## src/rtl/hazard_ctrl.sv

```systemverilog
// ============================================================================
// Module      : hazard_ctrl
// Description : Pipeline hazard and steering controller for the 16-bit
//               five-stage CPU.
//               - Drives PC / IF-DR enables, IF-DR flush and DR->EX bubble.
//               - Drives the EX operand forwarding selects.
//               - Tracks stall/redirect episodes in a small FSM.
//               - Keeps saturating stall/flush event counters for debug.
// Ports       : clk, reset (sync, active-high)
//               dr_*      : decode-stage operand/jump information
//               ex_*      : execute-stage destination, load and branch result
//               mem_*     : memory-stage destination for forwarding
//               wb_*      : write-back-stage destination for forwarding
//               pc_enable, if_enable, flush_if, bubble_ex : pipeline control
//               fwd_a, fwd_b : 00 regfile, 01 MEM alu_res, 10 WB wd3
//               state, stall_cnt, flush_cnt : debug observation
// Revision    : 1.0 - initial release
// ============================================================================
`default_nettype none

module hazard_ctrl #(
    parameter int CNT_W = 16
) (
    input  logic             clk,
    input  logic             reset,
    input  logic [3:0]       dr_ra1,
    input  logic [3:0]       dr_ra2,
    input  logic             dr_use1,
    input  logic             dr_use2,
    input  logic             dr_jmp,
    input  logic [3:0]       ex_wa3,
    input  logic             ex_we3,
    input  logic             ex_read,
    input  logic             ex_branch_taken,
    input  logic [3:0]       mem_wa3,
    input  logic             mem_we3,
    input  logic [3:0]       wb_wa3,
    input  logic             wb_we3,
    output logic             pc_enable,
    output logic             if_enable,
    output logic             flush_if,
    output logic             bubble_ex,
    output logic [1:0]       fwd_a,
    output logic [1:0]       fwd_b,
    output logic [1:0]       state,
    output logic [CNT_W-1:0] stall_cnt,
    output logic [CNT_W-1:0] flush_cnt
);

    typedef enum logic [1:0] {
        ST_RUN   = 2'd0,
        ST_STALL = 2'd1,
        ST_REDIR = 2'd2
    } state_t;

    state_t           state_q, state_d;
    logic [3:0]       ex_ra1_q, ex_ra1_d;
    logic [3:0]       ex_ra2_q, ex_ra2_d;
    logic [CNT_W-1:0] stall_cnt_q, stall_cnt_d;
    logic [CNT_W-1:0] flush_cnt_q, flush_cnt_d;

    logic w_lu;
    logic w_take_stall;

    // Load-use: the loaded register is needed by DR one cycle too early.
    assign w_lu = ex_read && ex_we3 && (ex_wa3 != 4'd0) &&
                  ((dr_use1 && (dr_ra1 == ex_wa3)) ||
                   (dr_use2 && (dr_ra2 == ex_wa3)));

    // A taken branch makes the DR instruction wrong-path, so its stall is void.
    assign w_take_stall = w_lu && !ex_branch_taken;

    // Pipeline control, zero latency from the current inputs.
    always_comb begin
        pc_enable = 1'b1;
        if_enable = 1'b1;
        flush_if  = 1'b0;
        bubble_ex = 1'b0;
        if (reset || ex_branch_taken) begin
            flush_if  = 1'b1;
            bubble_ex = 1'b1;
        end else if (w_lu) begin
            pc_enable = 1'b0;
            if_enable = 1'b0;
            bubble_ex = 1'b1;
        end else if (dr_jmp) begin
            flush_if  = 1'b1;
        end
    end

    // Next-state decisions for the FSM, EX source copies and counters.
    always_comb begin
        if (ex_branch_taken) begin
            state_d = ST_REDIR;
        end else if (w_lu) begin
            state_d = ST_STALL;
        end else begin
            state_d = ST_RUN;
        end

        // A bubble in EX reads nothing, so it must not trigger forwarding.
        ex_ra1_d = bubble_ex ? 4'd0 : dr_ra1;
        ex_ra2_d = bubble_ex ? 4'd0 : dr_ra2;

        stall_cnt_d = stall_cnt_q;
        if (w_take_stall && (stall_cnt_q != {CNT_W{1'b1}})) begin
            stall_cnt_d = stall_cnt_q + CNT_W'(1);
        end

        flush_cnt_d = flush_cnt_q;
        if (flush_if && (flush_cnt_q != {CNT_W{1'b1}})) begin
            flush_cnt_d = flush_cnt_q + CNT_W'(1);
        end
    end

    always_ff @(posedge clk) begin
        if (reset) begin
            state_q     <= ST_RUN;
            ex_ra1_q    <= 4'd0;
            ex_ra2_q    <= 4'd0;
            stall_cnt_q <= '0;
            flush_cnt_q <= '0;
        end else begin
            state_q     <= state_d;
            ex_ra1_q    <= ex_ra1_d;
            ex_ra2_q    <= ex_ra2_d;
            stall_cnt_q <= stall_cnt_d;
            flush_cnt_q <= flush_cnt_d;
        end
    end

    // Forwarding: the youngest producer (MEM) wins over WB; R0 is never forwarded.
    always_comb begin
        fwd_a = 2'b00;
        if (mem_we3 && (mem_wa3 == ex_ra1_q) && (ex_ra1_q != 4'd0)) begin
            fwd_a = 2'b01;
        end else if (wb_we3 && (wb_wa3 == ex_ra1_q) && (ex_ra1_q != 4'd0)) begin
            fwd_a = 2'b10;
        end

        fwd_b = 2'b00;
        if (mem_we3 && (mem_wa3 == ex_ra2_q) && (ex_ra2_q != 4'd0)) begin
            fwd_b = 2'b01;
        end else if (wb_we3 && (wb_wa3 == ex_ra2_q) && (ex_ra2_q != 4'd0)) begin
            fwd_b = 2'b10;
        end
    end

    assign state     = state_q;
    assign stall_cnt = stall_cnt_q;
    assign flush_cnt = flush_cnt_q;

endmodule

`default_nettype wire

```

## config.mk

```make
export PLATFORM = asap7
export DESIGN_NAME = hazard_ctrl
export DESIGN_NICKNAME = d
export VERILOG_FILES = /design/src/rtl/hazard_ctrl.sv
export SDC_FILE = /design/constraint.sdc
export NUM_CORES = 1
export LEC_CHECK = 0
export BUFFER_PORTS_ARGS = -buffer_cell BUFx3_ASAP7_75t_R
export CAP_MARGIN = 10
export CORE_MARGIN = 3
export CORE_UTILIZATION = 50
export CORNER = TC
export CTS_CLUSTER_SIZE = 10
export DETAILED_ROUTE_END_ITERATION = 8
export GPL_TIMING_DRIVEN = 1
export PLACE_DENSITY_LB_ADDON = 0.2
export SYNTH_ARGS = -nofsm -noshare
export SYNTH_HDL_FRONTEND = slang
export SYNTH_SLANG_ARGS = --single-unit
```

## constraint.sdc

```tcl
# times in ps, capacitances in fF
create_clock -name clk -period 370 [get_ports clk]
set_input_delay 18.5 -clock clk [delete_from_list [all_inputs] [get_ports clk]]
set_output_delay 18.5 -clock clk [all_outputs]
set_load 2 [all_outputs]
```

==> key figures, run 1 <==
Outcome
  • Outcome: finished, final reports clean

Layout
  • Area growth syn-to-layout: 27.8%
  • Reg area: 12.2 um^2
  • Area occupied by multi-input gates: 20.2 um^2
  • Post-route cell area: 45.9 um^2
  • Fin nets: 420
  • Fillers: 380
  • Diodes inserted: 0
  • Share of cells above drive strength 1: 0.422

Worst setup path
  • Critical-path maximum fanout: 6
  • FF-to-FF End: stall_cnt[1]
  • Crit-path slowest cell: DFFHQNx1
  • FF-to-FF path depth: 7
  • Crit path max-delay family: simple AND/OR/NAND/NOR gates
  • Critical Path AT: 416 ps
  • Worst EP required: about 430 ps
  • Startpoint types: flip-flop
  • Crit Path Class: reg -> reg
  • Crit path cell chain: OR5x1, OR5x1, OR5x1, OA211x2, BUFx3, AND3x1, OA21x2
  • Slowest stage delay, CP: 63 ps
  • WP buf/inv: 1
  • Crit end category: flip-flop
  • Crit path top cell by count: OR5x1
  • Worst r2r src: stall_cnt[6]
  • R2R Setup Slk: 11 ps

Worst hold path
  • Hold EP: ex_ra2_q[1]
  • Min-Delay Path Depth: 4
  • Hold Path Origin: dr_ra2[1]
  • Hold Crit Class: in -> reg

STA
  • Final setup margin: between 10 and 15 ps
  • Min cycle time layout: 359 ps
  • Final Skew: 5.89 ps
  • Final Setup Violations: 0
  • Crit share post-route: 0.972
  • Fmax achieved: roughly 2800 MHz
  • Max_slew headroom: 0.479
  • Unrepaired setup endpoints after global routing: false
  • Fin. Hold Viols: 0
  • Slew Limit Fails: 0
  • Setup TNS: 0 ps
  • Tightest Pin Transition: about 170 ps

Clock network
  • CTS tree: done
  • Worst skew pair latency: approximately 55 ps
  • Post_cts resized: 0
  • Clock slew at reported path FFs: 38 ps
  • H-tree depth: 2
  • Clk Tree Root Cell: BUFx2
  • TritonCTS Buffers: 5
  • # clock sinks: 42
  • CTS Buffer Depth: 2

Drt
  • # DRC: 0
  • Drt first pass iters: 4
  • M4 routed WL: 112 um
  • Final WL: 873 um
  • Vias/cell: 6.36
  • WL M2: 313 um
  • M3 wire len: 373 um
  • Vias: between 2000 and 3000
  • Starting DRT DRC Count: 133
  • Routed len/inst: 1.94 um
  • Post-route ant nets: 0

Logic synthesis
  • Area contributors post-synth: DFFHQNx1, INVx1, AND3x1, XNOR2x2, NOR2x1
  • Cell area after synthesis: 35.9 um^2
  • Primary FF master, synth: DFFHQNx1
  • Area share of the largest cell type after synthesis: 0.341
  • Net Count, Synth: around 320
  • FF+latch count, synth: 42
  • Synth unique cells: 31
  • Mean area per synthesized cell: 0.123 um^2
  • Synth Instances: 292
  • Ys Warns: 1
  • Seq/Total Area, Yosys: 0.341
  • Synth async-reset ratio: 0
  • Synth area leader: DFFHQNx1

Floorplan
  • Core ar.: 68.2 um^2
  • Row Count: 30
  • Die Y: 14.5 um
  • Die Width: 14.5 um
  • # IOs: 72
  • Initial core utilization: 0.526
  • Die area: 209 um^2

Pwr
  • Power per cell area: 5310 mW/mm^2
  • LEAKAGE: 44.9 nW
  • Worst vdd ir: 1500 uV

Global route
  • GRT Total Usage: 0.0498
  • Grt ovf: 0
  • Via count of the first global-routing pass: 2743
  • First-pass GRT wire length: 1.35 mm
  • Maximum number of pins on one net before global-route repair: 27

Placement
  • Routability Congestion: 0.547
  • Placed inst area: roughly 44 um^2
  • Pre-CTS setup slack: slightly below 9 ps
  • DP HPWL: 697 um
  • Port bufs: a little over 70

Job
  • Max-Cap Viols: 0
==> metrics by stage <==
stage          utilization  hold WS, ps  power, W  cells
6_report             0.672         8.30  0.000243    451
5_1_grt              0.672         3.65  0.000250    451
4_1_cts              0.669         6.52  0.000244    449
3_5_place_dp         0.638         38.3  0.000182    420
3_3_place_gp         0.638         37.6  0.000182    420
2_1_floorplan            -         20.4  0.000169    292
==> worst register-to-register path, stage by stage (launching register included) <==
cell and delay [ps]:
DFFHQNx1 63, OR5x1 53, OR5x1 60, OR5x1 57
OA211x2 58, BUFx3 30, AND3x1 17, OA21x2 23
==> per-layer routing <==
metal,vias up,GRT usage,share of wire
M7,-,0,0
M5,0,0.0283,0.085
M1,1202,-,-
M4,44,0.0316,0.13
M6,0,0,0
M3,162,0.0883,0.43
M2,1460,0.0979,0.36
==> cell families after synthesis <==
group	synth area share
buffers and inverters	0.0980
AND/OR/NAND/NOR	0.278
AO/OA/AOI/OAI	0.206
XOR/XNOR	0.0760
flip-flops	0.341
==> flip-flops by register name, indices dropped and copies added, names as in the netlist <==
register / flops
stall_cnt: 16
ex_ra1_q: 4
ex_ra2_q: 4
flush_cnt: 16
state: 2
==> power breakdown <==
group | total, W | internal [W] | switching, W
Clock | 0.0000633 | 0.0000202 | 0.0000432
Sequential | 0.000138 | 0.000135 | 0.00000216
Combinational | 0.0000424 | 0.0000243 | 0.0000181
==> worst max-delay path by stage <==
| stage | start | end | slack, ps | cells past startpoint |
|---|---|---|---|---|
| floorplan | stall_cnt[1] | stall_cnt[2] | 14 | 7 |
| global placement | stall_cnt[6] | stall_cnt[2] | 13 | 6 |
| finish | stall_cnt[6] | stall_cnt[1] | 11 | 7 |
| CTS | stall_cnt[6] | stall_cnt[2] | 7 | 6 |
| global route | stall_cnt[6] | stall_cnt[1] | 6 | 7 |
| detailed placement | stall_cnt[6] | stall_cnt[2] | 9 | 6 |
==> cells in the mapped netlist (2+ instances only) <==
master / count
NAND2x1: 9
AO31x2: 3
NOR2x1: 17
BUFx2: 10
AND2x2: 3
XNOR2x2: 11
DFFHQNx1: 42
AO21x1: 14
OR4x1: 8
AOI21x1: 6
AND5x1: 4
XOR2x2: 6
OA21x2: 9
AOI211x1: 4
AND3x2: 2
AND4x1: 4
INVx1: 53
OR2x2: 4
OAI21x1: 12
INVx2: 2
OR3x1: 15
AND3x1: 26
OA211x2: 11
OR5x1: 10
==> what timing repair did <==
item,in CTS,in global routing
setup buffers,0,1
endpoints found under the setup margin,0,2
hold buffers,21,0
endpoints found under the hold margin,16,0
==> area by class of cell <==
cell class | instances | share of cell area
Timing Repair Buffer | 102 | 0.188
Multi-Input combinational cell | 184 | 0.441
Inverter | 55 | 0.0531
Clock buffer | 7 | 0.0111
Sequential cell | 42 | 0.267
Clock inverter | 1 | 0.00159
Tap cell | 60 | 0.0382
==> cell usage in the layout, fill, tap and decap left out, drive strengths merged, types with 6 or more instances in the layout <==
cell type / netlist / layout
NAND2: 9 / 9
NOR2: 17 / 17
INV: 55 / 56
BUF: 12 / 109
AO21: 14 / 14
OR4: 8 / 8
OA21: 9 / 9
OR5: 10 / 10
XNOR2: 11 / 11
AND3: 28 / 28
OAI21: 12 / 12
OR3: 15 / 15
DFFHQN: 42 / 42
AOI21: 6 / 6
OA211: 11 / 12
XOR2: 6 / 6
Note: power is estimated with default switching activity, not from simulation.
==> inputs of run 2 (changes only) <==
- CELL_PAD_IN_SITES_DETAIL_PLACEMENT: default -> 0
- CELL_PAD_IN_SITES_GLOBAL_PLACEMENT: default -> 1
- CORE_UTILIZATION: 50 -> 41
==> key figures, run 2 (synthesis gave the netlist of run 1 again) <==
Outcome
  • Outcome: finished, final reports clean

Global route
  • First-pass GRT wire length: 1.36 mm (+0.44%)
  • Maximum number of pins on one net before global-route repair: 27 (unchanged)
  • Grt ovf: 0 (unchanged)
  • GRT Total Usage: 0.0453 (-0.00449)
  • Via count of the first global-routing pass: 2795 (+1.9%)

Worst setup path
  • Startpoint types: flip-flop
  • Slowest stage delay, CP: 65 ps (+2 ps)
  • Crit path top cell by count: OR5x1
  • Crit end category: flip-flop
  • Critical-path maximum fanout: 6 (unchanged)
  • Worst EP required: 416 ps (-11 ps)
  • Critical Path AT: 401 ps (-15 ps)
  • Crit-path slowest cell: DFFHQNx1
  • R2R Setup Slk: 15 ps (+4 ps)
  • Crit Path Class: reg -> reg
  • Crit path cell chain: OR5x1, OR5x1, OR5x1, OA211x2, BUFx6f, AOI21x1, OA21x2

Floorplan
  • Core ar.: 82.8 um^2 (+21%)
  • Initial core utilization: 0.433 (-0.0922)
  • Die Y: 15.4 um (+6.1%)
  • Die area: 236 um^2 (+13%)
  • # IOs: 72 (unchanged)
  • Row Count: 33 (+10%)
  • Die Width: 15.4 um (+6.1%)

Clock network
  • # clock sinks: 42 (unchanged)
  • H-tree depth: 2 (unchanged)
  • CTS tree: done
  • CTS Buffer Depth: 2 (unchanged)
  • Clk Tree Root Cell: BUFx2
  • Worst skew pair latency: 57 ps (about the same)
  • TritonCTS Buffers: 5 (unchanged)
  • Post_cts resized: 0 (unchanged)
  • Clock slew at reported path FFs: 44 ps (+6 ps)

Job
  • Max-Cap Viols: 0 (unchanged)

Pwr
  • Final Power: 0.000246 W (+0.93%)
  • Part of the power in registers: 0.560 (-0.005)
  • Worst vdd ir: 1670 uV (+11%)
  • Power per cell area: 5290 mW/mm^2 (-0.21%)
  • Pint: 0.000177 W (-1.3%)
  • Clk pwr share: 0.268 (+0.008)
  • Comb power frac: 0.172 (-0.002)
  • NetSw: 0.0000681 W (+7.4%)
  • Sw frac: 0.277 (+0.0167)
  • LEAKAGE: 45.8 nW (+2.0%)

Drt
  • M3 wire len: 381 um (+2.1%)
  • Drt first pass iters: 2 (-2)
  • Final WL: 898 um (+2.9%)
  • Starting DRT DRC Count: 88 (-34%)
  • Routed len/inst: 1.95 um (+0.85%)
  • # DRC: 0 (unchanged)
  • Vias: 2924 (+2.0%)
  • Post-route ant nets: 0 (unchanged)
  • Vias/cell: 6.36 (about the same)
  • WL M2: 307 um (-1.9%)
  • M4 routed WL: 110 um (-1.8%)

Layout
  • Area growth syn-to-layout: 29.3%
  • Fin nets: 423 (+0.71%)
  • Post-layout util: 0.560 (-0.112)
  • Share of cells above drive strength 1: 0.426 (+0.00440)
  • Commonest non-fill, non-tap cell in the layout: BUFx3
  • Most frequent cells in the layout: BUFx3, INVx1, DFFHQNx1, AND3x1, BUFx2
  • Diodes inserted: 0 (unchanged)

STA
  • Final Setup Violations: 0 (unchanged)
  • Unrepaired setup endpoints after global routing: false
  • Fin. Hold Viols: 0 (unchanged)
  • Setup TNS: 0 ps (unchanged)
  • Min cycle time layout: 355 ps (-4.29 ps)
  • Crit share post-route: 0.960 (-0.0116)
  • Slew Limit Fails: 0 (unchanged)
  • Max_slew headroom: 0.472 (-0.00737)
  • Final Skew: 6.07 ps (+0.178 ps)
  • Fmax achieved: 2820 MHz (+1.2%)
  • Tightest Pin Transition: 169 ps (+2.36 ps)

Placement
  • Port bufs: 71 (unchanged)
  • Routability Congestion: 0.529 (-3.3%)
  • DP HPWL: 729 um (+4.5%)

Worst hold path
  • Hold Crit Class: in -> reg
## run 2: changes by cell type in the layout (fill, tap and decap cells not counted)
cell    before  now
BUFx3       81   83
BUFx2       28   26
BUFx6f       0    1
INVx5        0    1
INVx3        1    2
## run 2: repair_timing
action,4_1_cts,5_1_grt
hold endpoints to repair,18,0
endpoints found under the setup margin,0,2
hold buffers,21,0
setup buffers,0,3
## run 2: final cells by class
| cell class | count | area [um^2] |
|---|---|---|
| Inverter | 55 | 2.43 |
| Clock inverter | 3 | 0.248 |
| Tap cell | 66 | 1.92 |
| Multi-Input combinational cell | 184 | 20.2 |
| Sequential cell | 42 | 12.2 |
| Clock buffer | 5 | 0.365 |
| Timing Repair Buffer | 105 | 8.94 |
| Fill cell | 490 | 36.4 |
## run 2: worst max-delay path, delay by kind of cell, from the launching register on
family / cells / cell delay (ps)
buffers and inverters: 1 / 26
AO/OA/AOI/OAI: 3 / 91
flip-flops: 1 / 65
AND/OR/NAND/NOR: 3 / 161
## run 2: worst paths after layout
kind	from	to	cells after the start
worst max-delay path	stall_cnt[5]	stall_cnt[0]	7
worst max register to register	stall_cnt[5]	stall_cnt[0]	7
worst min-delay path	dr_ra2[3]	ex_ra2_q[3]	4
worst min register to register	flush_cnt[15]	flush_cnt[15]	1
## run 2: metrics by stage
| stage | cell area [um^2] | setup slack [ps] | instances | hold slack [ps] |
|---|---|---|---|---|
| 4_1_cts | 45.9 | 2.47 | 456 | 3.20 |
| 6_report | 46.4 | 14.8 | 460 | 5.16 |
| 3_5_place_dp | 43.8 | 7.78 | 427 | 37.6 |
| 5_1_grt | 46.4 | 6.12 | 460 | 2.11 |
| 3_3_place_gp | 43.8 | 14.7 | 427 | 37.6 |
| 2_1_floorplan | 35.9 | 13.8 | 292 | 20.4 |
## run 2: power by group through the flow
stage | Clock, W | Combinational, W | Sequential, W
2_1_floorplan | 0 | 0.0000252 | 0.000143
3_3_place_gp | 0 | 0.0000382 | 0.000144
3_5_place_dp | 0 | 0.0000384 | 0.000144
4_1_cts | 0.0000665 | 0.0000423 | 0.000137
5_1_grt | 0.0000695 | 0.0000444 | 0.000138
6_report | 0.0000658 | 0.0000423 | 0.000137
## run 2: metal layers
metal	part of all wire	vias up	global-route usage
M6	0	0	0
M1	-	1208	-
M2	0.34	1534	0.0811
M4	0.12	43	0.0297
M5	0.11	0	0.0314
M7	0	-	0
M3	0.42	139	0.0824
